Note: the PDK is modified. The flow below ran on ASAP7 with modified .lib files, in which the cells' delays, pin capacitances and power were randomly rescaled. The results are therefore not those of the original ASAP7. The other PDK files (.lef, .gds, wire RC) are unchanged.

File: src/rtl/mem_arb_pkg.sv
// Shared types for the two-port memory arbiter: FSM states, grant encoding, streak width.
// No logic; no latency.
// No flow control of its own; the arbiter holds requesters until their ack.
package mem_arb_pkg;

    typedef enum logic [1:0] {
        IDLE  = 2'd0,
        ISSUE = 2'd1,
        WAIT  = 2'd2,
        RESP  = 2'd3
    } state_t;

    typedef enum logic {
        GNT_CPU = 1'b0,
        GNT_DMA = 1'b1
    } gnt_t;

    localparam int STREAK_W = 4;

endpackage

File: src/rtl/mem_arb_pick.sv
// Picks the next memory-port winner from the two requests and the CPU streak count.
// Purely combinational, zero latency.
// No backpressure; vld only says whether anyone is asking.
module mem_arb_pick
    import mem_arb_pkg::*;
#(
    parameter int MAX_CPU_STREAK = 4
) (
    input  logic                cpu_req,
    input  logic                dma_req,
    input  logic [STREAK_W-1:0] streak,
    output gnt_t                gnt,
    output logic                vld
);

    always_comb begin
        vld = cpu_req | dma_req;
        gnt = GNT_CPU;
        // CPU has priority until it has starved a waiting DMA for MAX_CPU_STREAK grants
        if (dma_req && (!cpu_req || streak == STREAK_W'(MAX_CPU_STREAK))) begin
            gnt = GNT_DMA;
        end
    end

endmodule

File: src/rtl/mem_port_arbiter.sv
// Shares one single-ported memory between a CPU port and a DMA/debug port.
// Latency: req to ack is MEM_LAT+2 cycles; one access per MEM_LAT+3 cycles.
// Backpressure: requesters hold req/we/addr/wdata until they see their ack pulse.
module mem_port_arbiter
    import mem_arb_pkg::*;
#(
    parameter int AW             = 32,
    parameter int DW             = 32,
    parameter int MEM_LAT        = 2,
    parameter int MAX_CPU_STREAK = 4
) (
    input  logic          clk,
    input  logic          rst,
    input  logic          cpu_req,
    input  logic          cpu_we,
    input  logic [AW-1:0] cpu_addr,
    input  logic [DW-1:0] cpu_wdata,
    output logic          cpu_ack,
    output logic [DW-1:0] cpu_rdata,
    input  logic          dma_req,
    input  logic          dma_we,
    input  logic [AW-1:0] dma_addr,
    input  logic [DW-1:0] dma_wdata,
    output logic          dma_ack,
    output logic [DW-1:0] dma_rdata,
    output logic          mem_en,
    output logic          mem_we,
    output logic [AW-1:0] mem_addr,
    output logic [DW-1:0] mem_wdata,
    input  logic [DW-1:0] mem_rdata
);

    state_t              state_q,     state_d;
    gnt_t                gnt_q,       gnt_d;
    logic [2:0]          cnt_q,       cnt_d;
    logic [STREAK_W-1:0] streak_q,    streak_d;
    logic                mem_en_q,    mem_en_d;
    logic                mem_we_q,    mem_we_d;
    logic [AW-1:0]       mem_addr_q,  mem_addr_d;
    logic [DW-1:0]       mem_wdata_q, mem_wdata_d;
    logic                cpu_ack_q,   cpu_ack_d;
    logic                dma_ack_q,   dma_ack_d;
    logic [DW-1:0]       cpu_rdata_q, cpu_rdata_d;
    logic [DW-1:0]       dma_rdata_q, dma_rdata_d;

    gnt_t pick_gnt;
    logic pick_vld;

    mem_arb_pick #(
        .MAX_CPU_STREAK(MAX_CPU_STREAK)
    ) u_pick (
        .cpu_req (cpu_req),
        .dma_req (dma_req),
        .streak  (streak_q),
        .gnt     (pick_gnt),
        .vld     (pick_vld)
    );

    always_comb begin
        state_d     = state_q;
        gnt_d       = gnt_q;
        cnt_d       = cnt_q;
        streak_d    = streak_q;
        mem_en_d    = 1'b0;
        mem_we_d    = mem_we_q;
        mem_addr_d  = mem_addr_q;
        mem_wdata_d = mem_wdata_q;
        cpu_ack_d   = 1'b0;
        dma_ack_d   = 1'b0;
        cpu_rdata_d = cpu_rdata_q;
        dma_rdata_d = dma_rdata_q;

        case (state_q)
            IDLE: begin
                if (!dma_req) begin
                    streak_d = '0;
                end
                if (pick_vld) begin
                    gnt_d    = pick_gnt;
                    mem_en_d = 1'b1;
                    state_d  = ISSUE;
                    if (pick_gnt == GNT_DMA) begin
                        mem_we_d    = dma_we;
                        mem_addr_d  = dma_addr;
                        mem_wdata_d = dma_wdata;
                        streak_d    = '0;
                    end else begin
                        mem_we_d    = cpu_we;
                        mem_addr_d  = cpu_addr;
                        mem_wdata_d = cpu_wdata;
                        if (dma_req && streak_q != STREAK_W'(MAX_CPU_STREAK)) begin
                            streak_d = streak_q + STREAK_W'(1);
                        end
                    end
                end
            end
            ISSUE: begin
                cnt_d   = 3'(MEM_LAT - 1);
                state_d = WAIT;
            end
            WAIT: begin
                if (cnt_q == 3'd0) begin
                    state_d = RESP;
                    // read data is valid on this final WAIT edge
                    if (gnt_q == GNT_DMA) begin
                        dma_ack_d = 1'b1;
                        if (!mem_we_q) dma_rdata_d = mem_rdata;
                    end else begin
                        cpu_ack_d = 1'b1;
                        if (!mem_we_q) cpu_rdata_d = mem_rdata;
                    end
                end else begin
                    cnt_d = cnt_q - 3'd1;
                end
            end
            RESP: begin
                state_d = IDLE;
            end
            default: begin
                state_d = IDLE;
            end
        endcase
    end

    always_ff @(posedge clk or negedge rst) begin
        if (!rst) begin
            state_q     <= IDLE;
            gnt_q       <= GNT_CPU;
            cnt_q       <= '0;
            streak_q    <= '0;
            mem_en_q    <= 1'b0;
            mem_we_q    <= 1'b0;
            mem_addr_q  <= '0;
            mem_wdata_q <= '0;
            cpu_ack_q   <= 1'b0;
            dma_ack_q   <= 1'b0;
            cpu_rdata_q <= '0;
            dma_rdata_q <= '0;
        end else begin
            state_q     <= state_d;
            gnt_q       <= gnt_d;
            cnt_q       <= cnt_d;
            streak_q    <= streak_d;
            mem_en_q    <= mem_en_d;
            mem_we_q    <= mem_we_d;
            mem_addr_q  <= mem_addr_d;
            mem_wdata_q <= mem_wdata_d;
            cpu_ack_q   <= cpu_ack_d;
            dma_ack_q   <= dma_ack_d;
            cpu_rdata_q <= cpu_rdata_d;
            dma_rdata_q <= dma_rdata_d;
        end
    end

    assign mem_en    = mem_en_q;
    assign mem_we    = mem_we_q;
    assign mem_addr  = mem_addr_q;
    assign mem_wdata = mem_wdata_q;
    assign cpu_ack   = cpu_ack_q;
    assign dma_ack   = dma_ack_q;
    assign cpu_rdata = cpu_rdata_q;
    assign dma_rdata = dma_rdata_q;

endmodule
File: config.mk
export PLATFORM = asap7
export DESIGN_NAME = mem_port_arbiter
export DESIGN_NICKNAME = d
export VERILOG_FILES = /design/src/rtl/mem_arb_pkg.sv /design/src/rtl/mem_arb_pick.sv /design/src/rtl/mem_port_arbiter.sv
export SDC_FILE = /design/constraint.sdc
export NUM_CORES = 1
export LEC_CHECK = 0
export BC_NLDM_LIB_FILES = /design/modified/asap7sc7p5t_AO_RVT_FF_nldm_211120.lib /design/modified/asap7sc7p5t_INVBUF_RVT_FF_nldm_220122.lib /design/modified/asap7sc7p5t_OA_RVT_FF_nldm_211120.lib /design/modified/asap7sc7p5t_SIMPLE_RVT_FF_nldm_211120.lib /design/modified/asap7sc7p5t_SEQ_RVT_FF_nldm_220123.lib
export BUFFER_PORTS_ARGS = -buffer_cell BUFx2_ASAP7_75t_R
export CAP_MARGIN = 20
export CELL_PAD_IN_SITES_DETAIL_PLACEMENT = 1
export CELL_PAD_IN_SITES_GLOBAL_PLACEMENT = 2
export CORE_UTILIZATION = 32
export CORNER = BC
export CTS_BUF_LIST = BUFx2_ASAP7_75t_R
export DETAILED_ROUTE_END_ITERATION = 12
export MAX_ROUTING_LAYER = M5
export PLACE_DENSITY_LB_ADDON = 0.1
export SLEW_MARGIN = 20
export SYNTH_ARGS = -nofsm -noshare
export SYNTH_HDL_FRONTEND = slang
export SYNTH_HIERARCHICAL = 1
export SYNTH_MINIMUM_KEEP_SIZE = 0
export SYNTH_SLANG_ARGS = --single-unit
File: constraint.sdc
# times in ps, capacitances in fF
create_clock -name clk -period 445 [get_ports clk]
set_input_delay 22.25 -clock clk [delete_from_list [all_inputs] [get_ports clk]]
set_output_delay 22.25 -clock clk [all_outputs]
set_load 2 [all_outputs]
File: asap7_excerpts/config.mk
# From asap7/config.mk (excerpt)
# The design's config.mk overrides what is set with ?=.
export DONT_USE_CELLS          = *x1p*_ASAP7* *xp*_ASAP7*
export DONT_USE_CELLS          += SDF* ICG*
export IO_PLACER_H             ?= M4
export IO_PLACER_V             ?= M5
export MIN_ROUTING_LAYER       ?= M2
export MIN_CLK_ROUTING_LAYER   ?= M4
export MAX_ROUTING_LAYER       ?= M7
File: asap7_excerpts/tech.lef
# From asap7/lef/asap7_tech_1x_201209.lef (excerpt)
LAYER M1
  TYPE ROUTING ;
  DIRECTION VERTICAL ;
  PITCH 0.036 ;
  WIDTH 0.018 ;
END M1
LAYER M2
  TYPE ROUTING ;
  DIRECTION HORIZONTAL ;
  WIDTH 0.018 ;
  PITCH 0.045 0.036 ;
END M2
LAYER M3
  TYPE ROUTING ;
  DIRECTION VERTICAL ;
  PITCH 0.036 ;
  WIDTH 0.018 ;
END M3
LAYER M4
  TYPE ROUTING ;
  DIRECTION HORIZONTAL ;
  PITCH 0.048 ;
  WIDTH 0.024 ;
END M4
LAYER M5
  TYPE ROUTING ;
  DIRECTION VERTICAL ;
  PITCH 0.048 ;
  WIDTH 0.024 ;
END M5
LAYER M6
  TYPE ROUTING ;
  DIRECTION HORIZONTAL ;
  PITCH 0.064 ;
  WIDTH 0.032 ;
END M6
LAYER M7
  TYPE ROUTING ;
  DIRECTION VERTICAL ;
  PITCH 0.064 ;
  WIDTH 0.032 ;
  TYPE ROUTING ;
  DIRECTION VERTICAL ;
END M7
# From asap7/lef/asap7sc7p5t_28_R_1x_220121a.lef (excerpt)
SITE asap7sc7p5t
  CLASS CORE ;
  SIZE 0.054 BY 0.270 ;
END asap7sc7p5t
File: asap7_excerpts/setRC.tcl
# From asap7/setRC.tcl (excerpt)
# Resistance in kohm and capacitance in fF, per um of wire. Final timing uses extracted values instead.
set_layer_rc -layer M2 -resistance 4.62311E-02 -capacitance 1.84542E-01
set_layer_rc -layer M3 -resistance 3.63251E-02 -capacitance 1.53955E-01
set_layer_rc -layer M4 -resistance 2.03083E-02 -capacitance 1.89434E-01
set_layer_rc -layer M5 -resistance 1.93005E-02 -capacitance 1.71593E-01
set_layer_rc -layer M6 -resistance 1.18619E-02 -capacitance 1.76146E-01
set_layer_rc -layer M7 -resistance 1.25311E-02 -capacitance 1.47030E-01
set_wire_rc -signal -resistance 3.23151E-02 -capacitance 1.73323E-01
set_wire_rc -clock -resistance 5.13971E-02 -capacitance 1.44549E-01
File: asap7_excerpts/modified/cells.lib
/* Modified .lib (not the original ASAP7 values) */
/* Excerpt of the modified library that the flow read. Cells: for some kinds of gate, the type with
   the most total area after synthesis of the first run. Some cells of the worst setup path after
   layout of the first run are included. Some of that path's arcs have their delay table, with only
   the index points near the path's slews and loads. Where several tables fit an arc's edges, the
   slowest sets its delay; tables that set no delay on this path are left out. Further tables are
   examples, with their first few index points only. All files have the units and conditions of the
   first. Other cells, attributes and tables are omitted. */
/* /design/modified/asap7sc7p5t_AO_RVT_FF_nldm_211120.lib (modified) */
library (asap7sc7p5t_AO_RVT_FF_nldm_211120) {
  delay_model : table_lookup;
  capacitive_load_unit (1,ff);
  leakage_power_unit : "1pW";
  time_unit : "1ps";
  voltage_unit : "1V";
  nom_voltage : 0.77;
  lu_table_template (delay_template_7x7_x1) {
    variable_1 : input_net_transition;
    variable_2 : total_output_net_capacitance;
  }
  cell (AOI21x1_ASAP7_75t_R) {
    area : 0.11664;
    leakage_power () {
      value : 59.7865;
    }
    pin (Y) {
      direction : output;
      function : "(!A1 * !B) + (!A2 * !B)";
      timing () {
        related_pin : "A2";
        timing_sense : negative_unate;
        timing_type : combinational;
        cell_rise (delay_template_7x7_x1) {
          index_1 ("5, 10, 20");
          index_2 ("11.52, 23.04");
          values ( \
            "46.6003, 85.3869", \
            "48.3059, 87.0589", \
            "51.5684, 90.3013" \
          );
        }
      }
    }
    pin (A1) {
      direction : input;
      capacitance : 0.991832;
    }
    pin (A2) {
      direction : input;
      capacitance : 0.871816;
    }
    pin (B) {
      direction : input;
      capacitance : 0.993296;
    }
  }
}
/* /design/modified/asap7sc7p5t_INVBUF_RVT_FF_nldm_220122.lib (modified) */
library (asap7sc7p5t_INVBUF_RVT_FF_nldm_211120) {
  lu_table_template (delay_template_7x7_x1) {
    variable_1 : input_net_transition;
    variable_2 : total_output_net_capacitance;
  }
  power_lut_template (power_template_7x7_x1) {
    variable_1 : input_transition_time;
    variable_2 : total_output_net_capacitance;
  }
  cell (BUFx2_ASAP7_75t_R) {
    area : 0.0729;
    leakage_power () {
      value : 103.505;
    }
    pin (Y) {
      direction : output;
      function : "A";
      timing () {
        related_pin : "A";
        timing_sense : positive_unate;
        timing_type : combinational;
        cell_rise (delay_template_7x7_x1) {
          index_1 ("20, 40, 80");
          index_2 ("1.44, 2.88, 5.76");
          values ( \
            "17.1077, 19.4002, 23.4934", \
            "20.8177, 23.184, 27.2907", \
            "25.6039, 28.1015, 32.3042" \
          );
        }
      }
    }
    pin (A) {
      direction : input;
      capacitance : 0.571272;
    }
  }
  cell (INVx1_ASAP7_75t_R) {
    area : 0.04374;
    leakage_power () {
      value : 35.5517;
    }
    pin (Y) {
      direction : output;
      function : "!A";
      timing () {
        related_pin : "A";
        timing_sense : negative_unate;
        timing_type : combinational;
        cell_fall (delay_template_7x7_x1) {
          index_1 ("40, 80");
          index_2 ("1.44, 2.88, 5.76");
          values ( \
            "17.8329, 25.6112, 37.3324", \
            "22.6393, 32.9088, 48.8089" \
          );
        }
      }
      internal_power () {
        related_pin : "A";
        rise_power (power_template_7x7_x1) {
          index_1 ("5, 10, 20");
          index_2 ("0.72, 1.44");
          values ( \
            "0.13738, 0.141489", \
            "0.132274, 0.134746", \
            "0.134057, 0.135024" \
          );
        }
      }
    }
    pin (A) {
      direction : input;
      capacitance : 0.676879;
    }
  }
}
/* /design/modified/asap7sc7p5t_OA_RVT_FF_nldm_211120.lib (modified) */
library (asap7sc7p5t_OA_RVT_FF_nldm_211120) {
  lu_table_template (delay_template_7x7_x1) {
    variable_1 : input_net_transition;
    variable_2 : total_output_net_capacitance;
  }
  cell (OA211x2_ASAP7_75t_R) {
    area : 0.11664;
    leakage_power () {
      value : 72.5142;
    }
    pin (Y) {
      direction : output;
      function : "(A1 * B * C) + (A2 * B * C)";
      timing () {
        related_pin : "C";
        timing_sense : positive_unate;
        timing_type : combinational;
        when : "(A1 * A2 * B)";
        cell_fall (delay_template_7x7_x1) {
          index_1 ("10, 20, 40");
          index_2 ("1.44, 2.88, 5.76");
          values ( \
            "48.4533, 53.3842, 61.2042", \
            "53.9977, 58.9369, 66.7313", \
            "65.9877, 70.9303, 78.7025" \
          );
        }
      }
    }
    pin (A1) {
      direction : input;
      capacitance : 0.476226;
    }
    pin (A2) {
      direction : input;
      capacitance : 0.501969;
    }
    pin (B) {
      direction : input;
      capacitance : 0.384575;
    }
    pin (C) {
      direction : input;
      capacitance : 0.39359;
    }
  }
}
/* /design/modified/asap7sc7p5t_SIMPLE_RVT_FF_nldm_211120.lib (modified) */
library (asap7sc7p5t_SIMPLE_RVT_FF_nldm_250407) {
  lu_table_template (delay_template_7x7) {
    variable_1 : input_net_transition;
    variable_2 : total_output_net_capacitance;
  }
  power_lut_template (power_template_7x7) {
    variable_1 : input_transition_time;
    variable_2 : total_output_net_capacitance;
  }
  cell (AND4x1_ASAP7_75t_R) {
    area : 0.10206;
    cell_leakage_power : 39.5519;
    leakage_power () {
      value : 39.5519;
    }
    pin (Y) {
      direction : output;
      function : "(A * B * C * D)";
      timing () {
        related_pin : "A";
        timing_sense : positive_unate;
        timing_type : combinational;
        cell_rise (delay_template_7x7) {
          index_1 ("5, 10, 20");
          index_2 ("0.72, 1.44, 2.88");
          values ( \
            "30.2645, 34.8522, 42.5532", \
            "32.1051, 36.6907, 44.3724", \
            "36.2251, 40.7899, 48.4484" \
          );
        }
      }
    }
    pin (A) {
      direction : input;
      capacitance : 0.591831;
    }
    pin (B) {
      direction : input;
      capacitance : 0.552473;
    }
    pin (C) {
      direction : input;
      capacitance : 0.5509;
    }
    pin (D) {
      direction : input;
      capacitance : 0.56705;
    }
  }
  cell (MAJx2_ASAP7_75t_R) {
    area : 0.13122;
    cell_leakage_power : 150.917;
    leakage_power () {
      value : 150.917;
    }
    pin (Y) {
      direction : output;
      function : "(A * B) + (A * C) + (B * C)";
      timing () {
        related_pin : "A";
        timing_sense : positive_unate;
        timing_type : combinational;
        cell_rise (delay_template_7x7) {
          index_1 ("5, 10");
          index_2 ("1.44, 2.88");
          values ( \
            "25.4536, 29.3916", \
            "27.6658, 31.5978" \
          );
        }
      }
    }
    pin (A) {
      direction : input;
      capacitance : 0.567677;
    }
    pin (B) {
      direction : input;
      capacitance : 1.0756;
    }
    pin (C) {
      direction : input;
      capacitance : 0.926272;
    }
  }
  cell (NAND2x1_ASAP7_75t_R) {
    area : 0.08748;
    cell_leakage_power : 69.3717;
    leakage_power () {
      value : 69.3717;
    }
    pin (Y) {
      direction : output;
      function : "(!A) + (!B)";
      timing () {
        related_pin : "A";
        timing_sense : negative_unate;
        timing_type : combinational;
        cell_fall (delay_template_7x7) {
          index_1 ("40, 80, 160");
          index_2 ("0.72, 1.44");
          values ( \
            "16.3679, 20.8461", \
            "18.214, 24.2773", \
            "17.5837, 26.1536" \
          );
        }
      }
      internal_power () {
        related_pin : "B";
        rise_power (power_template_7x7) {
          index_1 ("5, 10");
          index_2 ("0.72, 1.44");
          values ( \
            "0.173525, 0.189719", \
            "0.158265, 0.172315" \
          );
        }
      }
    }
    pin (A) {
      direction : input;
      capacitance : 0.852394;
    }
    pin (B) {
      direction : input;
      capacitance : 0.853634;
    }
  }
  cell (NOR2x1_ASAP7_75t_R) {
    area : 0.08748;
    cell_leakage_power : 46.3316;
    leakage_power () {
      value : 46.3316;
    }
    pin (Y) {
      direction : output;
      function : "(!A * !B)";
      timing () {
        related_pin : "A";
        timing_sense : negative_unate;
        timing_type : combinational;
        cell_rise (delay_template_7x7) {
          index_1 ("5, 10");
          index_2 ("0.72, 1.44, 2.88");
          values ( \
            "10.0907, 12.9001, 18.395", \
            "11.9032, 14.8023, 20.3247" \
          );
        }
      }
    }
    pin (A) {
      direction : input;
      capacitance : 1.18749;
    }
    pin (B) {
      direction : input;
      capacitance : 1.20357;
    }
  }
  cell (OR4x1_ASAP7_75t_R) {
    area : 0.10206;
    cell_leakage_power : 70.3388;
    leakage_power () {
      value : 70.3388;
    }
    pin (Y) {
      direction : output;
      function : "(A) + (B) + (C) + (D)";
      timing () {
        related_pin : "B";
        timing_sense : positive_unate;
        timing_type : combinational;
        cell_fall (delay_template_7x7) {
          index_1 ("20, 40");
          index_2 ("0.72, 1.44, 2.88");
          values ( \
            "38.6297, 42.7601, 49.5327", \
            "44.1736, 48.4646, 55.3398" \
          );
        }
      }
    }
    pin (A) {
      direction : input;
      capacitance : 0.47299;
    }
    pin (B) {
      direction : input;
      capacitance : 0.441824;
    }
    pin (C) {
      direction : input;
      capacitance : 0.44088;
    }
    pin (D) {
      direction : input;
      capacitance : 0.453919;
    }
  }
  cell (TIEHIx1_ASAP7_75t_R) {
    area : 0.04374;
    cell_leakage_power : 0.510259;
    leakage_power () {
      value : 0.510259;
    }
    pin (H) {
      direction : output;
      function : "1";
    }
  }
  cell (XOR2x2_ASAP7_75t_R) {
    area : 0.16038;
    cell_leakage_power : 127.753;
    leakage_power () {
      value : 127.753;
    }
    pin (Y) {
      direction : output;
      function : "(A * !B) + (!A * B)";
      timing () {
        related_pin : "A";
        timing_sense : non_unate;
        timing_type : combinational;
        cell_rise (delay_template_7x7) {
          index_1 ("5, 10");
          index_2 ("1.44, 2.88, 5.76");
          values ( \
            "43.4212, 48.2807, 56.5532", \
            "46.1793, 51.0467, 59.3175" \
          );
        }
      }
    }
    pin (A) {
      direction : input;
      capacitance : 0.876327;
    }
    pin (B) {
      direction : input;
      capacitance : 0.951931;
    }
  }
}
/* /design/modified/asap7sc7p5t_SEQ_RVT_FF_nldm_220123.lib (modified) */
library (asap7sc7p5t_SEQ_RVT_FF_nldm_220123) {
  lu_table_template (delay_template_7x7) {
    variable_1 : input_net_transition;
    variable_2 : total_output_net_capacitance;
  }
  power_lut_template (passive_power_template_7x1) {
    variable_1 : input_transition_time;
  }
  cell (DFFASRHQNx1_ASAP7_75t_R) {
    area : 0.37908;
    leakage_power () {
      value : 144.91;
    }
    pin (QN) {
      direction : output;
      function : "IQN";
      timing () {
        related_pin : "CLK";
        timing_sense : non_unate;
        timing_type : rising_edge;
        cell_rise (delay_template_7x7) {
          index_1 ("10, 20, 40");
          index_2 ("1.44, 2.88, 5.76, 11.52");
          values ( \
            "72.6617, 82.7518, 99.4913, 128.036", \
            "77.3469, 87.4361, 104.181, 132.715", \
            "84.1401, 94.2321, 110.976, 139.498" \
          );
        }
      }
    }
    pin (CLK) {
      direction : input;
      capacitance : 0.483026;
      internal_power () {
        when : "(!D * !RESETN * !SETN * !QN)";
        rise_power (passive_power_template_7x1) {
          index_1 ("5, 10, 20");
          values ( \
            "0.264255, 0.260431, 0.256728" \
          );
        }
      }
    }
    pin (D) {
      direction : input;
      capacitance : 0.598492;
    }
    pin (RESETN) {
      direction : input;
      capacitance : 0.770793;
    }
    pin (SETN) {
      direction : input;
      capacitance : 1.11788;
    }
    ff (IQN,IQNN) {
      clear : "!SETN";
      clocked_on : "CLK";
      next_state : "!D";
      preset : "!RESETN";
    }
  }
}
Results with the modified .lib:
* Yosys cells after proc, flatten, opt, wreduce, memory -nomap -nowiden
Cells that the tools add are included.
Word-level totals: bits in registers 142, bits of input ports 166, output and inout port bits 132, word-level logic and storage cells 58
Operators by class: add/subtract/negate cells 2, equality and inequality tests 8, multiplexer cells 21, bitwise operators 3, reduce and logical (&&, ||, !) cells 12
Operators with widths (count):
- 32-bit 2-to-1 mux | 2
- 4-bit 2-to-1 mux | 4
- 1-bit 2-to-1 mux | 10
- 2-bit one-hot mux with 4 select lines | 1
- 4-bit AND reduction | 2
- 2-bit inequality test, second input constant | 3
- 3-bit one-hot mux with 2 select lines | 1
- 2-bit AND reduction | 3
- 4-bit by 1-bit adder with 4-bit output, second input constant | 1
- 2-bit equality test, second input constant | 2
- 4-bit by 3-bit equality test with 1-bit output, second input constant | 1
- 2-bit 2-to-1 mux | 2
- 4-bit by 3-bit inequality test with 1-bit output, second input constant | 1
- 3-bit zero test | 1
- 3-bit 2-to-1 mux | 1
- 3-bit by 1-bit subtractor with 3-bit output, second input constant | 1
- 2-bit by 1-bit equality test with 1-bit output, second input constant | 1
- 1-bit logical AND | 2
- 2-bit zero test | 1
- 1-bit inverter | 2
- 2-bit nonzero test | 1
- 1-bit zero test | 1
- 1-bit logical OR | 1
- 1-bit OR | 1

* Longest topological paths before layout
Gate-level depths: netlist of the first run.
word-level depth 6, gate-level depth with buffers 10, gate-level depth less buffers 8

* By module
Netlist of the first run, hierarchy kept.
By module, submodules not included:
- mem_port_arbiter | instances 1, cells each 759, area each 104.422 µm², sequential area each 53.829 µm²
- mem_arb_pick | instances 1, cells each 6, area each 0.481 µm², sequential area each 0.000 µm²

* Worst setup path before layout of the first run
No wires, ideal clock.
path type flip-flop to flip-flop, start point register streak_q[0], end point register mem_addr_q[27] (netlist: mem_addr[27]), setup time 26.9 ps, arrival 302.3 ps, data required time 418.1 ps, slack 115.9 ps, cell stages (with the launch flop) 10, buffers on the path 3, clock period less this slack 329.1 ps, cells stage by stage DFFASRHQNx1 > INVx1 > OR4x1 > AOI21x1 > BUFx2 > BUFx2 > BUFx2 > NAND2x1 > OA211x2 > AOI21x1
Between the ends: cells in the longest elaborated chain, start to end 5
RTL lines:
- start: declaration | RTL line mem_port_arbiter.sv:36 | logic [STREAK_W-1:0] streak_q, streak_d;
- start signal: assignment | RTL line mem_port_arbiter.sv:143 | streak_q <= streak_d;
- 4-bit by 3-bit equality test with 1-bit output | RTL line mem_arb_pick.sv:20 | if (dma_req && (!cpu_req || streak == STREAK_W'(MAX_CPU_STREAK))) begin
- 1-bit logical OR | RTL line mem_arb_pick.sv:20
- 1-bit logical AND | RTL line mem_arb_pick.sv:20
- 1-bit 2-to-1 mux | RTL line mem_arb_pick.sv:20
- via pick_gnt | RTL line mem_port_arbiter.sv:46 | gnt_t pick_gnt;
- 32-bit 2-to-1 mux | RTL line mem_port_arbiter.sv:82 | if (pick_gnt == GNT_DMA) begin
- end signal: assignment | RTL line mem_port_arbiter.sv:146 | mem_addr_q <= mem_addr_d;
- end: declaration | RTL line mem_port_arbiter.sv:39 | logic [AW-1:0] mem_addr_q, mem_addr_d;
The timed path passes the listed nets, and every way through them passes these cells. A chain may end at the register's enable or synchronous reset.

* Worst setup path in the final report of the first run
start point register streak_q[0], end point register mem_addr_q[19] (netlist: mem_addr[19])
The elaborated chain is that of the path after synthesis.

* The excerpt's cells in the synthesized netlist of the first run
Cells by type:
- DFFASRHQNx1 | count 142, total area 53.829 µm²
- NAND2x1 | count 130, total area 11.372 µm²
- INVx1 | count 208, total area 9.098 µm²
- AOI21x1 | count 66, total area 7.698 µm²
- OA211x2 | count 66, total area 7.698 µm²
- BUFx2 | count 34, total area 2.479 µm²
- AND4x1 | count 3, total area 0.306 µm²
- OR4x1 | count 3, total area 0.306 µm²
- XOR2x2 | count 1, total area 0.160 µm²
- MAJx2 | count 1, total area 0.131 µm²
- NOR2x1 | count 1, total area 0.087 µm²
- TIEHIx1 | count 1, total area 0.044 µm²
- types not in the excerpt (18) | count 109, total area 11.693 µm²
- all cells | count 765, total area 104.903 µm²

* Worst setup path after layout of the first run, arc by arc
With extracted wires. A load is pins plus wire; the timer also models wire resistance, so a delay can differ from the table's value at that load.
Launch: path type flip-flop to flip-flop, clock arrival at the launching flip-flop 60.9 ps
Arc by arc:
- DFFASRHQNx1 | arc CLK->QN, transitions rise->rise, input wire delay 0.0 ps, slew at the input 27.7 ps, fanout 5, output load 3.61 fF, arc delay 94.2 ps, arrival at the output 155.1 ps
- INVx1 | arc A->Y, transitions rise->fall, input wire delay 0.3 ps, slew at the input 55.8 ps, fanout 4, output load 2.24 fF, arc delay 24.5 ps, arrival at the output 180.0 ps
- OR4x1 | arc B->Y, transitions fall->fall, input wire delay 0.1 ps, slew at the input 32.0 ps, fanout 1, output load 1.02 fF, arc delay 43.7 ps, arrival at the output 223.8 ps
- AOI21x1 | arc A2->Y, transitions fall->rise, input wire delay 0.1 ps, slew at the input 17.0 ps, fanout 12, output load 12.36 fF, arc delay 52.7 ps, arrival at the output 276.6 ps
- BUFx24 | arc A->Y, transitions rise->rise, input wire delay 1.5 ps, slew at the input 104.8 ps, fanout 68, output load 55.03 fF, arc delay 36.9 ps, arrival at the output 315.1 ps
- NAND2x1 | arc A->Y, transitions rise->fall, input wire delay 46.0 ps, slew at the input 146.0 ps, fanout 1, output load 0.46 fF, arc delay 14.8 ps, arrival at the output 375.8 ps
- OA211x2 | arc C->Y, transitions fall->fall, input wire delay 0.0 ps, slew at the input 35.2 ps, fanout 1, output load 0.67 fF, arc delay 60.5 ps, arrival at the output 436.3 ps
- BUFx2 | arc A->Y, transitions fall->fall, input wire delay 0.1 ps, slew at the input 18.6 ps, fanout 1, output load 1.14 fF, arc delay 17.2 ps, arrival at the output 453.6 ps
- AOI21x1 | arc B->Y, transitions fall->rise, input wire delay 0.1 ps, slew at the input 6.5 ps, fanout 1, output load 0.64 fF, arc delay 10.4 ps, arrival at the output 464.1 ps
- BUFx2 | arc A->Y, transitions rise->rise, input wire delay 0.1 ps, slew at the input 26.0 ps, fanout 1, output load 0.69 fF, arc delay 17.0 ps, arrival at the output 481.1 ps
At the end point: arrival 481.2 ps, data required time 485.9 ps, slack 4.7 ps

Results with the modified .lib:
==> flow_summary.html, run 1 <==
<table>
<tr><th>Metric</th><th>Value</th></tr>
<tr><th colspan="2">Run status</th></tr>
<tr><td>Status</td><td>complete, no violations</td></tr>
<tr><th colspan="2">GRT</th></tr>
<tr><td>Number of global-route vias before repair</td><td>9,294</td></tr>
<tr><td>Wire length of the first global-routing pass</td><td>4.51 mm</td></tr>
<tr><td>Total routing resource utilization after global routing</td><td>11.3%</td></tr>
<tr><td>Global route total overflow</td><td>0</td></tr>
<tr><td>Maximum number of pins on one net before global-route repair</td><td>71</td></tr>
<tr><th colspan="2">Hold path</th></tr>
<tr><td>HP Class</td><td>input port to flop</td></tr>
<tr><td>Hold path startpoint</td><td>dma_addr[9]</td></tr>
<tr><th colspan="2">STA</th></tr>
<tr><td>Fin crit share</td><td>98.9%</td></tr>
<tr><td># setup viols final</td><td>0</td></tr>
<tr><td>RSZ-0062 raised after global routing</td><td>false</td></tr>
<tr><td>Total negative slack for setup checks</td><td>0 ps</td></tr>
<tr><td>Worst hold slack</td><td>between 4 and 5 ps</td></tr>
<tr><td>Number of max-slew violations in the final report</td><td>0</td></tr>
<tr><td>Headroom to the max-slew limit</td><td>approximately 53%</td></tr>
<tr><td>Max Fclk</td><td>2.27 GHz</td></tr>
<tr><td>Final critical path time including I/O delays and setup</td><td>about 440 ps</td></tr>
<tr><td>Worst clock skew</td><td>roughly 5.5 ps</td></tr>
<tr><td>Final number of hold-violating endpoints</td><td>0</td></tr>
<tr><td>Tightest Pin Transition</td><td>roughly 150 ps</td></tr>
<tr><td>Slack of the critical path</td><td>4.70 ps</td></tr>
<tr><th colspan="2">Setup path</th></tr>
<tr><td>Largest stage delay, worst path</td><td>94 ps</td></tr>
<tr><td>Maximum fanout encountered on the critical timing path</td><td>68</td></tr>
<tr><td>WP buf/inv</td><td>4</td></tr>
<tr><td>Worst path required time</td><td>486 ps</td></tr>
<tr><td>Setup CP Type</td><td>flop to flop</td></tr>
<tr><td>Arrival @ worst endpoint</td><td>481 ps</td></tr>
<tr><td>Cell type group with the largest total delay on the critical path</td><td>compound AO/OA/AOI/OAI gates</td></tr>
<tr><td>Setup slack of the worst register-to-register path</td><td>5 ps</td></tr>
<tr><td>Critical Path End Type</td><td>flop</td></tr>
<tr><td>Start point of the critical path</td><td>streak_q[0]</td></tr>
<tr><td>Startpoint of the most critical register-to-register path</td><td>streak_q[0]</td></tr>
<tr><td>Cell at the slowest stage of the critical path</td><td>DFFASRHQNx1_ASAP7_75t_R</td></tr>
<tr><td>Crit-path cells</td><td>INVx1 -&gt; OR4x1 -&gt; AOI21x1 -&gt; BUFx24 -&gt; NAND2x1 -&gt; OA211x2 -&gt; BUFx2 -&gt; AOI21x1 -&gt; BUFx2</td></tr>
<tr><td>Critical path launch point type</td><td>flop</td></tr>
<tr><th colspan="2">CTS</th></tr>
<tr><td>CTS tree</td><td>done</td></tr>
<tr><td>H-tree levels</td><td>4</td></tr>
<tr><td>Clock latency reported for the late side of the worst-skew pair</td><td>just over 60 ps</td></tr>
<tr><td>TritonCTS buffer count</td><td>17</td></tr>
<tr><td>Clock root buffer master</td><td>BUFx2_ASAP7_75t_R</td></tr>
<tr><td>Clock Pin Slew Worst Setup and Hold Paths</td><td>28 ps</td></tr>
<tr><td>Clock buffer depth</td><td>2</td></tr>
<tr><td>Post CTS Setup Buffer Count</td><td>0</td></tr>
<tr><td>Clock Sink Count</td><td>142</td></tr>
<tr><td>Number of instances resized during post-cts repair</td><td>0</td></tr>
<tr><th colspan="2">Drt</th></tr>
<tr><td>Post-Route WL</td><td>2.99 mm</td></tr>
<tr><td>Number of violations reported at the end of detailed-routing iteration 0</td><td>approximately 150</td></tr>
<tr><td>Wirelength per Cell</td><td>~1.7 um</td></tr>
<tr><td>Mean number of vias per cell</td><td>5.62</td></tr>
<tr><td>Count of antenna-violating nets left after detailed routing</td><td>0</td></tr>
<tr><td>Via Count</td><td>9,607</td></tr>
<tr><td>DRC viols</td><td>0</td></tr>
<tr><td>Pre-Repair DR Iteration Count</td><td>3</td></tr>
<tr><th colspan="2">Logic synthesis</th></tr>
<tr><td>Most frequent cell after synthesis</td><td>INVx1_ASAP7_75t_R</td></tr>
<tr><td>Async SR Flop Fraction</td><td>100%</td></tr>
<tr><td>Yosys warnings</td><td>33</td></tr>
<tr><td>Cell taking the most area after synthesis</td><td>DFFASRHQNx1_ASAP7_75t_R</td></tr>
<tr><td>Proportion of netlist area held by the largest area contributor</td><td>51.3%</td></tr>
<tr><td>Number of instances in the synthesized netlist</td><td>roughly 770</td></tr>
<tr><td>Number of synthesized register bits</td><td>142</td></tr>
<tr><td>Leading cell types by total area after synthesis</td><td>DFFASRHQNx1_ASAP7_75t_R (51%), NAND2x1_ASAP7_75t_R (11%), INVx1_ASAP7_75t_R (8.7%)</td></tr>
<tr><td>Top flip-flop cell by instance count after synthesis</td><td>DFFASRHQNx1_ASAP7_75t_R</td></tr>
<tr><td>Post-synthesis sequential area ratio</td><td>approximately half</td></tr>
<tr><td>Commonest cells post-synth</td><td>INVx1_ASAP7_75t_R (208), DFFASRHQNx1_ASAP7_75t_R (142), NAND2x1_ASAP7_75t_R (130), OA21x2_ASAP7_75t_R (67)</td></tr>
<tr><td>Average instance area after synthesis</td><td>0.137 um2</td></tr>
<tr><td>Netlist area before placement</td><td>105 um2</td></tr>
<tr><td>Unique masters post-synth</td><td>30</td></tr>
<tr><th colspan="2">Layout</th></tr>
<tr><td>Layout-stage area growth over the synthesis result</td><td>56.2%</td></tr>
<tr><td>Antenna cell count</td><td>0</td></tr>
<tr><td>Net count reported at finish</td><td>1,732</td></tr>
<tr><td>FF+latch area</td><td>53.8 um2</td></tr>
<tr><td>Total area of multi-input combinational cells</td><td>37.4 um2</td></tr>
<tr><td>Share of cells above drive strength 1</td><td>between 50% and 60%</td></tr>
<tr><td>Layout fillers</td><td>2,567</td></tr>
<tr><td>Final Instance Count excl. Fillers</td><td>1,710</td></tr>
<tr><th colspan="2">Pwr</th></tr>
<tr><td>Power Density</td><td>14,400 mW/mm2</td></tr>
<tr><td>Leakage power total</td><td>~78 nW</td></tr>
<tr><td>Maximum resistive drop on vdd</td><td>~3000 uV</td></tr>
<tr><th colspan="2">Floorplanning</th></tr>
<tr><td>Die area</td><td>404 um2</td></tr>
<tr><td>Core region area</td><td>321 um2</td></tr>
<tr><td>Initial Util</td><td>32.6%</td></tr>
<tr><td>Die width</td><td>20.1 um</td></tr>
<tr><td>IO Pins</td><td>298</td></tr>
<tr><td>Die height</td><td>a little over 20 um</td></tr>
<tr><td>Floorplan row count</td><td>66</td></tr>
<tr><th colspan="2">Placement</th></tr>
<tr><td>Post-detailed-placement half-perimeter wirelength</td><td>1.93 mm</td></tr>
<tr><td>Setup WS pre-CTS</td><td>77.6 ps</td></tr>
<tr><td>Final weighted congestion of routability-driven global placement</td><td>0.581</td></tr>
<tr><td>IO buf count</td><td>297</td></tr>
<tr><td>Number of instances in the placed design</td><td>~1,300</td></tr>
<tr><th colspan="2">Job</th></tr>
<tr><td>Maximum Capacitance Violations</td><td>0</td></tr>
</table>
-- area by class of cell --
type / instances / area share, %
clock buffers: 18 / 0.801
clock inverters: 13 / 0.543
inverters: 210 / 5.65
multi-input cells: 364 / 22.8
flip-flops and latches: 142 / 32.8
well taps: 132 / 2.35
tie cells: 142 / 3.79
repair buffers: 689 / 31.2
-- registers in the layout, summed over array words and instances, names as in the netlist --
signal / cells
state_q: 2
mem_wdata: 32
cpu_rdata: 32
gnt_q: 1
mem_en: 1
cnt_q: 3
cpu_ack: 1
dma_ack: 1
streak_q: 4
dma_rdata: 32
mem_addr: 32
mem_we: 1
-- per-layer routing --
metal	part of all wire [%]	GRT usage (%)	wire length (um)
M6	0	-	0
M7	0	-	0
M3	48	17.0	1450
M2	37	17.3	1090
M4	9.2	4.48	275
M5	5.9	3.96	177
-- stage by stage --
| stage | power [mW] | util [%] | instance area (um2) |
|---|---|---|---|
| after floorplan | 1.55 | - | 111 |
| after global placement | 1.90 | 41.5 | 133 |
| after detailed placement | 1.90 | 41.6 | 134 |
| after CTS | 2.30 | 48.4 | 155 |
| after global routing | 2.48 | 51.0 | 164 |
| final | 2.36 | 51.0 | 164 |
-- cell families after synthesis --
group	count (synthesis)	share of synthesized area, %
and+or+nand+nor	150	12.8
buffers and inverters	258	13.1
AOI/OAI and AO/OA	212	22.5
adders and majority gates	1	0.125
DFF	142	51.3
xor gates and xnor gates	1	0.153
other	1	0.0417
-- power breakdown --
part / switching [mW] / internal [mW] / total (mW)
logic: 0.624 / 0.658 / 1.28
clock network: 0.176 / 0.0632 / 0.239
registers: 0.171 / 0.667 / 0.838
total: 0.971 / 1.39 / 2.36
-- path summary, 6_finish.rpt --
kind / cells past startpoint / to
max in group asynchronous: 8 / cpu_rdata[8]
max reg2reg: 9 / mem_addr[19]
min in group asynchronous: 7 / mem_wdata[1]
min: 5 / mem_addr[9]
min reg2reg: 1 / mem_wdata[3]
max: 9 / mem_addr[19]
-- cells in the final DEF (no fill, tap or decap), types with 6 or more instances in the layout --
cell type / netlist / final
NAND2x1_ASAP7_75t_R: 130 / 130
TIEHIx1_ASAP7_75t_R: 1 / 142
INVx1_ASAP7_75t_R: 208 / 211
AO21x1_ASAP7_75t_R: 9 / 9
AOI21x1_ASAP7_75t_R: 66 / 66
BUFx2_ASAP7_75t_R: 34 / 696
OA211x2_ASAP7_75t_R: 66 / 66
OA21x2_ASAP7_75t_R: 67 / 67
BUFx3_ASAP7_75t_R: 2 / 6
DFFASRHQNx1_ASAP7_75t_R: 142 / 142
-- repair_timing --
action | CTS | global route
hold buffers | 266 | 116
endpoints found under the hold margin | 273 | 55
endpoints found under the setup margin | 0 | 0
-- worst register-to-register path: cells and delay by family (launching register included) --
| family | cells | stage delay [ps] |
|---|---|---|
| buffers and inverters | 4 | 98 |
| AO/OA/AOI/OAI | 3 | 124 |
| flip-flops | 1 | 94 |
| AND/OR/NAND/NOR | 2 | 105 |
Note: power is estimated with default switching activity, not from simulation.
==> run 2: changes to the inputs <==
ABC_AREA = 1   (was unset)
CORE_UTILIZATION = 33   (was 32)
clock period = 452 ps   (was 445 ps; I/O delays follow)
Results with the modified .lib:
==> run 2 against run 1 <==
Net effect: core utilization down 0.053 points; global-route usage grew 0.51 points; clock-buffer cell count unchanged; setup slack improved by 78 ps; cell count rose by 2.0%; die area up 1.8%.
==> flow_summary.html, run 2 <==
<table>
<tr><th>Metric</th><th>Value</th></tr>
<tr><th colspan="2">Run status</th></tr>
<tr><td>Status</td><td>complete, no violations</td></tr>
<tr><th colspan="2">Logic synthesis</th></tr>
<tr><td>Top flip-flop cell by instance count after synthesis</td><td>DFFASRHQNx1_ASAP7_75t_R</td></tr>
<tr><td>Cell taking the most area after synthesis</td><td>DFFASRHQNx1_ASAP7_75t_R</td></tr>
<tr><td>Number of instances in the synthesized netlist</td><td>812 (+6.1%)</td></tr>
<tr><td>Netlist area before placement</td><td>110 um2 (+5.2%)</td></tr>
<tr><td>Most frequent cell after synthesis</td><td>INVx1_ASAP7_75t_R</td></tr>
<tr><td>Yosys warnings</td><td>33 (unchanged)</td></tr>
<tr><td>Average instance area after synthesis</td><td>0.136 um2 (-0.89%)</td></tr>
<tr><td>Proportion of netlist area held by the largest area contributor</td><td>48.8% (-2.5 points)</td></tr>
<tr><td>Post-synthesis sequential area ratio</td><td>48.8% (-2.5 points)</td></tr>
<tr><td>Leading cell types by total area after synthesis</td><td>DFFASRHQNx1_ASAP7_75t_R (49%), AOI21x1_ASAP7_75t_R (14%), AO21x1_ASAP7_75t_R (10%)</td></tr>
<tr><td>Commonest cells post-synth</td><td>INVx1_ASAP7_75t_R (181), DFFASRHQNx1_ASAP7_75t_R (142), AOI21x1_ASAP7_75t_R (135), AO21x1_ASAP7_75t_R (132), NOR2x1_ASAP7_75t_R (77)</td></tr>
<tr><td>Unique masters post-synth</td><td>26 (-13%)</td></tr>
<tr><td>Async SR Flop Fraction</td><td>100% (unchanged)</td></tr>
<tr><td>Number of synthesized register bits</td><td>142 (unchanged)</td></tr>
<tr><th colspan="2">Setup path</th></tr>
<tr><td>Critical path launch point type</td><td>flop</td></tr>
<tr><td>Arrival @ worst endpoint</td><td>408 ps (-73 ps)</td></tr>
<tr><td>Setup CP Type</td><td>flop to flop</td></tr>
<tr><td>Worst path required time</td><td>491 ps (+5 ps)</td></tr>
<tr><td>Critical Path End Type</td><td>flop</td></tr>
<tr><td>Maximum fanout encountered on the critical timing path</td><td>17 (-75%)</td></tr>
<tr><th colspan="2">Drt</th></tr>
<tr><td>Post-Route WL</td><td>3.07 mm (+2.5%)</td></tr>
<tr><td>Count of antenna-violating nets left after detailed routing</td><td>0 (unchanged)</td></tr>
<tr><td>Routed length on M3</td><td>1.45 mm (+0.55%)</td></tr>
<tr><td>Pre-Repair DR Iteration Count</td><td>3 (unchanged)</td></tr>
<tr><td>Mean number of vias per cell</td><td>5.62 (about the same)</td></tr>
<tr><td>M2 Wirelength</td><td>1.11 mm (+1.6%)</td></tr>
<tr><td>DRC viols</td><td>0 (unchanged)</td></tr>
<tr><td>Top layer in use</td><td>M5</td></tr>
<tr><td>Via Count</td><td>9,805 (+2.1%)</td></tr>
<tr><td>Total M4 wirelength after detailed routing</td><td>343 um (+25%)</td></tr>
<tr><td>Number of violations reported at the end of detailed-routing iteration 0</td><td>163 (+6.5%)</td></tr>
<tr><td>Wirelength per Cell</td><td>1.76 um (+0.51%)</td></tr>
<tr><th colspan="2">CTS</th></tr>
<tr><td>Number of hold-repair buffers added at the cts stage</td><td>278 (+4.5%)</td></tr>
<tr><td>Number of instances resized during post-cts repair</td><td>0 (unchanged)</td></tr>
<tr><td>Clock root buffer master</td><td>BUFx2_ASAP7_75t_R</td></tr>
<tr><td>Post CTS Setup Buffer Count</td><td>0 (unchanged)</td></tr>
<tr><td>Clock buffer depth</td><td>2 (unchanged)</td></tr>
<tr><td>Clock Pin Slew Worst Setup and Hold Paths</td><td>27 ps (about the same)</td></tr>
<tr><td>H-tree levels</td><td>4 (unchanged)</td></tr>
<tr><td>CTS tree</td><td>done</td></tr>
<tr><td>TritonCTS buffer count</td><td>17 (unchanged)</td></tr>
<tr><td>Clock latency reported for the late side of the worst-skew pair</td><td>59 ps (-2 ps)</td></tr>
<tr><td>Clock Sink Count</td><td>142 (unchanged)</td></tr>
<tr><th colspan="2">Placement</th></tr>
<tr><td>Final weighted congestion of routability-driven global placement</td><td>0.574 (-1.2%)</td></tr>
<tr><td>Post-detailed-placement half-perimeter wirelength</td><td>2.05 mm (+6.2%)</td></tr>
<tr><td>IO buf count</td><td>297 (unchanged)</td></tr>
<tr><td>Setup WS pre-CTS</td><td>102 ps (+24.6 ps)</td></tr>
<tr><td>Area of placed instances</td><td>139 um2 (+4.2%)</td></tr>
<tr><th colspan="2">STA</th></tr>
<tr><td>Final number of hold-violating endpoints</td><td>0 (unchanged)</td></tr>
<tr><td>Slack of the critical path</td><td>82.7 ps (+78.0 ps)</td></tr>
<tr><td>Fin crit share</td><td>81.7% (-17 points)</td></tr>
<tr><td>Worst hold slack</td><td>6.84 ps (+2.34 ps)</td></tr>
<tr><td># setup viols final</td><td>0 (unchanged)</td></tr>
<tr><td>Max Fclk</td><td>2.71 GHz (+19%)</td></tr>
<tr><td>Headroom to the max-slew limit</td><td>51.0% (-1.8 points)</td></tr>
<tr><td>Tightest Pin Transition</td><td>157 ps (+5.82 ps)</td></tr>
<tr><td>Total negative slack for setup checks</td><td>0 ps (unchanged)</td></tr>
<tr><td>RSZ-0062 raised after global routing</td><td>false</td></tr>
<tr><td>Worst clock skew</td><td>4.74 ps (-0.797 ps)</td></tr>
<tr><td>Number of max-slew violations in the final report</td><td>0 (unchanged)</td></tr>
<tr><td>Final critical path time including I/O delays and setup</td><td>369 ps (-71.0 ps)</td></tr>
<tr><th colspan="2">Floorplanning</th></tr>
<tr><td>Die height</td><td>20.3 um (+0.90%)</td></tr>
<tr><td>Core region area</td><td>330 um2 (+2.7%)</td></tr>
<tr><td>Floorplan row count</td><td>67 (+1.5%)</td></tr>
<tr><td>Die area</td><td>412 um2 (+1.8%)</td></tr>
<tr><td>Initial Util</td><td>33.4% (+0.78 points)</td></tr>
<tr><td>IO Pins</td><td>298 (unchanged)</td></tr>
<tr><td>Die width</td><td>20.3 um (+0.90%)</td></tr>
<tr><th colspan="2">GRT</th></tr>
<tr><td>Number of global-route vias before repair</td><td>9,806 (+5.5%)</td></tr>
<tr><td>Wire length of the first global-routing pass</td><td>4.76 mm (+5.5%)</td></tr>
<tr><td>Total routing resource utilization after global routing</td><td>11.8% (+0.51 points)</td></tr>
<tr><td>Global route total overflow</td><td>0 (unchanged)</td></tr>
<tr><td>Maximum number of pins on one net before global-route repair</td><td>68 (-4.2%)</td></tr>
<tr><th colspan="2">Layout</th></tr>
<tr><td>Antenna cell count</td><td>0 (unchanged)</td></tr>
<tr><td>Layout-stage area growth over the synthesis result</td><td>52.4%</td></tr>
<tr><td>Net count reported at finish</td><td>1,763 (+1.8%)</td></tr>
<tr><td>Post-route cell area</td><td>168 um2 (+2.6%)</td></tr>
<tr><td>Commonest cells after routing, fill and taps aside</td><td>BUFx2_ASAP7_75t_R (677), INVx1_ASAP7_75t_R (186), DFFASRHQNx1_ASAP7_75t_R (142), TIEHIx1_ASAP7_75t_R (142), AOI21x1_ASAP7_75t_R (135)</td></tr>
<tr><td>Share of cells above drive strength 1</td><td>48.7% (-5.9 points)</td></tr>
<tr><td>Commonest non-fill, non-tap cell in the layout</td><td>BUFx2_ASAP7_75t_R</td></tr>
<tr><th colspan="2">Pwr</th></tr>
<tr><td>Leakage power total</td><td>77.0 nW (-1.8%)</td></tr>
<tr><td>Maximum resistive drop on vdd</td><td>2920 uV (-2.8%)</td></tr>
<tr><td>Power Density</td><td>13,300 mW/mm2 (-7.3%)</td></tr>
<tr><th colspan="2">Job</th></tr>
<tr><td>Maximum Capacitance Violations</td><td>0 (unchanged)</td></tr>
<tr><th colspan="2">Hold path</th></tr>
<tr><td>HP Class</td><td>input port to flop</td></tr>
</table>
==> run 2: final timing paths <==
path                       slack (ps)       endpoint  cells after the start          start
max                                83  dma_rdata[27]                      7     state_q[0]
min                                 7  dma_rdata[28]                      6  mem_rdata[28]
max reg2reg                        83  dma_rdata[27]                      7     state_q[0]
min reg2reg                        75   cpu_rdata[3]                      3   cpu_rdata[3]
max in group asynchronous         358   mem_addr[22]                      8            rst
min in group asynchronous           8   mem_wdata[1]                      6            rst
==> run 2: per-layer routing <==
metal | track usage [%] | vias up
M7 | - | -
M6 | - | 0
M5 | 3.33 | 0
M4 | 4.70 | 162
M3 | 18.1 | 499
M2 | 18.3 | 5222
M1 | - | 3922
==> run 2: per-stage QoR <==
step                std cells  utilization [%]  total power [mW]
floorplan                 953                -              1.57
global placement         1348             42.1              1.90
detailed placement       1349             42.2              1.90
CTS                      1659             49.1              2.24
global route             1744             50.9              2.36
finish                   1744             50.9              2.24
==> run 2: logic make-up (layout without fill, tap and decap cells) <==
kind of cell	count (synthesis)	in the layout	synth area share (%)
buffers and inverters	233	890	11.4
AOI/OAI and AO/OA	273	273	25.4
other	1	142	0.0396
DFF	142	142	48.8
and+or+nand+nor	163	163	14.4
==> run 2: worst max-delay path: stages, from the launching register on <==
cell	delay, ps
DFFASRHQNx1_ASAP7_75t_R	103
INVx4_ASAP7_75t_R	22
NOR2x2_ASAP7_75t_R	34
NAND3x2_ASAP7_75t_R	52
NOR2x2_ASAP7_75t_R	57
BUFx3_ASAP7_75t_R	40
AOI21x1_ASAP7_75t_R	17
BUFx2_ASAP7_75t_R	16
==> run 2: area by class of cell <==
type	instances	area, um2
fill	2580	162
sequential	142	53.8
timing repair buffer	672	49.8
multi-input combinational	436	43.9
inverter	186	8.31
tie	142	6.21
tap	134	3.91
clock buffer	18	1.31
clock inverter	14	0.904
==> run 2: where the power goes <==
part / total (mW) / switching, mW / internal [mW] / leakage (nW)
logic: 1.27 / 0.711 / 0.560 / 62.7
registers: 0.737 / 0.126 / 0.611 / 12.8
clock network: 0.236 / 0.174 / 0.0624 / 1.54
total: 2.24 / 1.01 / 1.23 / 77.0
==> run 3: changes to the inputs <==
ABC_AREA = 0   (was 1)
CORE_UTILIZATION = 32   (was 33)
clock period = 360 ps   (was 452 ps; I/O delays follow)
Results with the modified .lib:
==> run 3 against run 2 <==
Net effect: worst hold slack better by 1.2 ps; non-clock buffer count is 73 higher; critical path depth stayed put; critical path type unchanged; combinational power is 33% higher; sequential cell count stayed put; largest power group unchanged; sequential share of layout area hardly changed.
==> flow_summary.html, run 3 (synthesized netlist as in run 1, its figures left out) <==
<table>
<tr><th>Metric</th><th>Value</th></tr>
<tr><th colspan="2">Run status</th></tr>
<tr><td>Status</td><td>complete, no violations</td></tr>
<tr><th colspan="2">CTS</th></tr>
<tr><td>Clock Sink Count</td><td>142 (unchanged)</td></tr>
<tr><td>Clock Pin Slew Worst Setup and Hold Paths</td><td>28 ps (about the same)</td></tr>
<tr><td>Clock buffer depth</td><td>2 (unchanged)</td></tr>
<tr><td>H-tree levels</td><td>4 (unchanged)</td></tr>
<tr><td>TritonCTS buffer count</td><td>17 (unchanged)</td></tr>
<tr><td>Clock latency reported for the late side of the worst-skew pair</td><td>60 ps (about the same)</td></tr>
<tr><td>Clock root buffer master</td><td>BUFx2_ASAP7_75t_R</td></tr>
<tr><td>CTS tree</td><td>done</td></tr>
<tr><th colspan="2">Placement</th></tr>
<tr><td>Post-detailed-placement half-perimeter wirelength</td><td>1.97 mm (-4.0%)</td></tr>
<tr><td>Final weighted congestion of routability-driven global placement</td><td>0.576 (+0.35%)</td></tr>
<tr><td>Area of placed instances</td><td>135 um2 (-3.5%)</td></tr>
<tr><td>IO buf count</td><td>297 (unchanged)</td></tr>
<tr><th colspan="2">GRT</th></tr>
<tr><td>Wire length of the first global-routing pass</td><td>4.53 mm (-4.8%)</td></tr>
<tr><td>Maximum number of pins on one net before global-route repair</td><td>71 (+4.4%)</td></tr>
<tr><td>Total routing resource utilization after global routing</td><td>11.3% (-0.45 points)</td></tr>
<tr><td>Number of global-route vias before repair</td><td>9,210 (-6.1%)</td></tr>
<tr><td>Global route total overflow</td><td>0 (unchanged)</td></tr>
<tr><th colspan="2">Setup path</th></tr>
<tr><td>Crit Reg-Reg Endpoint</td><td>mem_addr[13]</td></tr>
<tr><td>Critical Path End Type</td><td>flop</td></tr>
<tr><td>Cell seen most often among critical-path stages</td><td>BUFx2_ASAP7_75t_R</td></tr>
<tr><td>Setup slack of the worst register-to-register path</td><td>0.8 ps (-82 ps)</td></tr>
<tr><td>Arrival @ worst endpoint</td><td>399 ps (-10 ps)</td></tr>
<tr><td>Worst path required time</td><td>399 ps (-92 ps)</td></tr>
<tr><td>Setup CP Type</td><td>flop to flop</td></tr>
<tr><td>Startpoint of the most critical register-to-register path</td><td>state_q[1]</td></tr>
<tr><td>Maximum fanout encountered on the critical timing path</td><td>70 (+53)</td></tr>
<tr><td>Largest stage delay, worst path</td><td>87 ps (-16 ps)</td></tr>
<tr><td>Worst setup path endpoint</td><td>mem_addr[13]</td></tr>
<tr><td>Cell at the slowest stage of the critical path</td><td>DFFASRHQNx1_ASAP7_75t_R</td></tr>
<tr><td>Start point of the critical path</td><td>state_q[1]</td></tr>
<tr><td>Critical path launch point type</td><td>flop</td></tr>
<tr><td>Crit-path cells</td><td>NAND2x2 -&gt; OR2x2 -&gt; INVx5 -&gt; OA211x2 -&gt; BUFx2 -&gt; AOI21x1 -&gt; BUFx2</td></tr>
<tr><td>Worst R2R Path Depth</td><td>7 (unchanged)</td></tr>
<tr><th colspan="2">Layout</th></tr>
<tr><td>Layout-stage area growth over the synthesis result</td><td>60.5%</td></tr>
<tr><td>Share of cells above drive strength 1</td><td>56.3% (+7.6 points)</td></tr>
<tr><td>Post-route cell area</td><td>168 um2 (+0.11%)</td></tr>
<tr><td>Antenna cell count</td><td>0 (unchanged)</td></tr>
<tr><td>Commonest non-fill, non-tap cell in the layout</td><td>BUFx2_ASAP7_75t_R</td></tr>
<tr><td>Net count reported at finish</td><td>1,788 (+1.4%)</td></tr>
<tr><td>Commonest cells after routing, fill and taps aside</td><td>BUFx2_ASAP7_75t_R (740), INVx1_ASAP7_75t_R (209), DFFASRHQNx1_ASAP7_75t_R (142), TIEHIx1_ASAP7_75t_R (142), NAND2x1_ASAP7_75t_R (130)</td></tr>
<tr><th colspan="2">Floorplanning</th></tr>
<tr><td>Floorplan row count</td><td>66 (-1.5%)</td></tr>
<tr><td>IO Pins</td><td>298 (unchanged)</td></tr>
<tr><td>Die height</td><td>20.1 um (-0.89%)</td></tr>
<tr><td>Die width</td><td>20.1 um (-0.89%)</td></tr>
<tr><td>Core region area</td><td>321 um2 (-2.7%)</td></tr>
<tr><td>Initial Util</td><td>32.6% (-0.78 points)</td></tr>
<tr><td>Die area</td><td>404 um2 (-1.8%)</td></tr>
<tr><th colspan="2">Pwr</th></tr>
<tr><td>Leakage power total</td><td>82.6 nW (+7.3%)</td></tr>
<tr><td>Power Density</td><td>18,000 mW/mm2 (+35%)</td></tr>
<tr><td>Maximum resistive drop on vdd</td><td>4320 uV (+48%)</td></tr>
<tr><td>Total power draw</td><td>3.04 mW (+35%)</td></tr>
<tr><th colspan="2">Drt</th></tr>
<tr><td>DRC viols</td><td>0 (unchanged)</td></tr>
<tr><td>Wirelength per Cell</td><td>1.73 um (-1.6%)</td></tr>
<tr><td>Mean number of vias per cell</td><td>5.52 (-1.8%)</td></tr>
<tr><td>Post-Route WL</td><td>3.06 mm (-0.39%)</td></tr>
<tr><td>Count of antenna-violating nets left after detailed routing</td><td>0 (unchanged)</td></tr>
<tr><td>Number of violations reported at the end of detailed-routing iteration 0</td><td>168 (+3.1%)</td></tr>
<tr><td>Via Count</td><td>9,749 (-0.57%)</td></tr>
<tr><td>Pre-Repair DR Iteration Count</td><td>4 (+1)</td></tr>
<tr><th colspan="2">STA</th></tr>
<tr><td>Headroom to the max-slew limit</td><td>52.0% (+1.0 points)</td></tr>
<tr><td>Final critical path time including I/O delays and setup</td><td>359 ps (-10.1 ps)</td></tr>
<tr><td># setup viols final</td><td>0 (unchanged)</td></tr>
<tr><td>Max Fclk</td><td>2.78 GHz (+2.8%)</td></tr>
<tr><td>Fin crit share</td><td>99.8% (+18 points)</td></tr>
<tr><td>Total negative slack for setup checks</td><td>0 ps (unchanged)</td></tr>
<tr><td>Final number of hold-violating endpoints</td><td>0 (unchanged)</td></tr>
<tr><td>Number of max-slew violations in the final report</td><td>0 (unchanged)</td></tr>
<tr><td>Tightest Pin Transition</td><td>154 ps (-3.28 ps)</td></tr>
<tr><td>Worst clock skew</td><td>5.37 ps (+0.635 ps)</td></tr>
<tr><th colspan="2">Job</th></tr>
<tr><td>Maximum Capacitance Violations</td><td>0 (unchanged)</td></tr>
<tr><th colspan="2">Hold path</th></tr>
<tr><td>HP Class</td><td>input port to flop</td></tr>
</table>
## run 3: cell types whose count changed in the layout (fill, tap and decap cells not counted), sizes merged, moves of 66 or more
| cell | previous run | this run |
|---|---|---|
| AND2 | 68 | 1 |
| AO21 | 132 | 9 |
| AOI21 | 135 | 66 |
| BUF | 690 | 762 |
| NAND2 | 4 | 132 |
| NOR2 | 81 | 1 |
| OA211 | 0 | 66 |
## run 3: layout make-up
class                      instances  area [um2]
tie                              142        6.21
inverter                         210        9.27
multi-input combinational        364        37.4
fill                            2571         153
clock buffer                      17        1.24
tap                              132        3.85
clock inverter                    14        1.14
timing repair buffer             745        55.4
sequential                       142        53.8
## run 3: power breakdown
group | leakage (nW) | switching, mW | internal (mW)
Combinational | 67.9 | 0.805 | 0.885
Clock | 1.77 | 0.234 | 0.0817
Sequential | 12.9 | 0.206 | 0.825
## run 3: how the worst min path moves through the flow
stage / to / start / slack (ps) / cells past startpoint
floorplan: cnt_q[0] / rst / -11 / 0
global placement: mem_addr[30] / rst / 32 / 1
detailed placement: mem_wdata[31] / rst / 20 / 2
CTS: mem_wdata[5] / cpu_wdata[5] / -19 / 4
global route: dma_rdata[17] / mem_rdata[17] / 0.3 / 5
finish: dma_rdata[17] / mem_rdata[17] / 8 / 5
## run 3: layer usage
metal | track usage, % | share of wire [%] | vias up | wire [um]
M7 | - | 0 | - | 0
M3 | 16.7 | 48 | 461 | 1460
M1 | - | - | 3928 | -
M4 | 4.48 | 9.3 | 182 | 284
M6 | - | 0 | 0 | 0
M2 | 18.0 | 37 | 5178 | 1130
M5 | 3.81 | 6.1 | 0 | 185
## run 3: timing repair
item,in CTS,in global routing
setup buffers,0,3
hold buffers,269,158
endpoints found under the hold margin,273,62
resized for setup,0,1
setup endpoints to repair,0,33
## run 3: worst max-delay path, delay by kind of cell (launching register included)
family | cells | cell delay (ps)
AOI/OAI and AO/OA | 2 | 96
DFF | 1 | 87
and+or+nand+nor | 2 | 68
buffers and inverters | 3 | 66
## run 3: stage by stage
stage	hold WS (ps)	setup WS (ps)	std cells	utilization, %
after floorplan	-11.2	30.9	906	-
after global placement	31.5	35.8	1303	41.7
after detailed placement	19.7	29.8	1305	41.9
after CTS	-18.6	1.89	1605	48.7
after global routing	0.264	-8.65	1766	52.4
final	8.08	0.761	1766	52.4
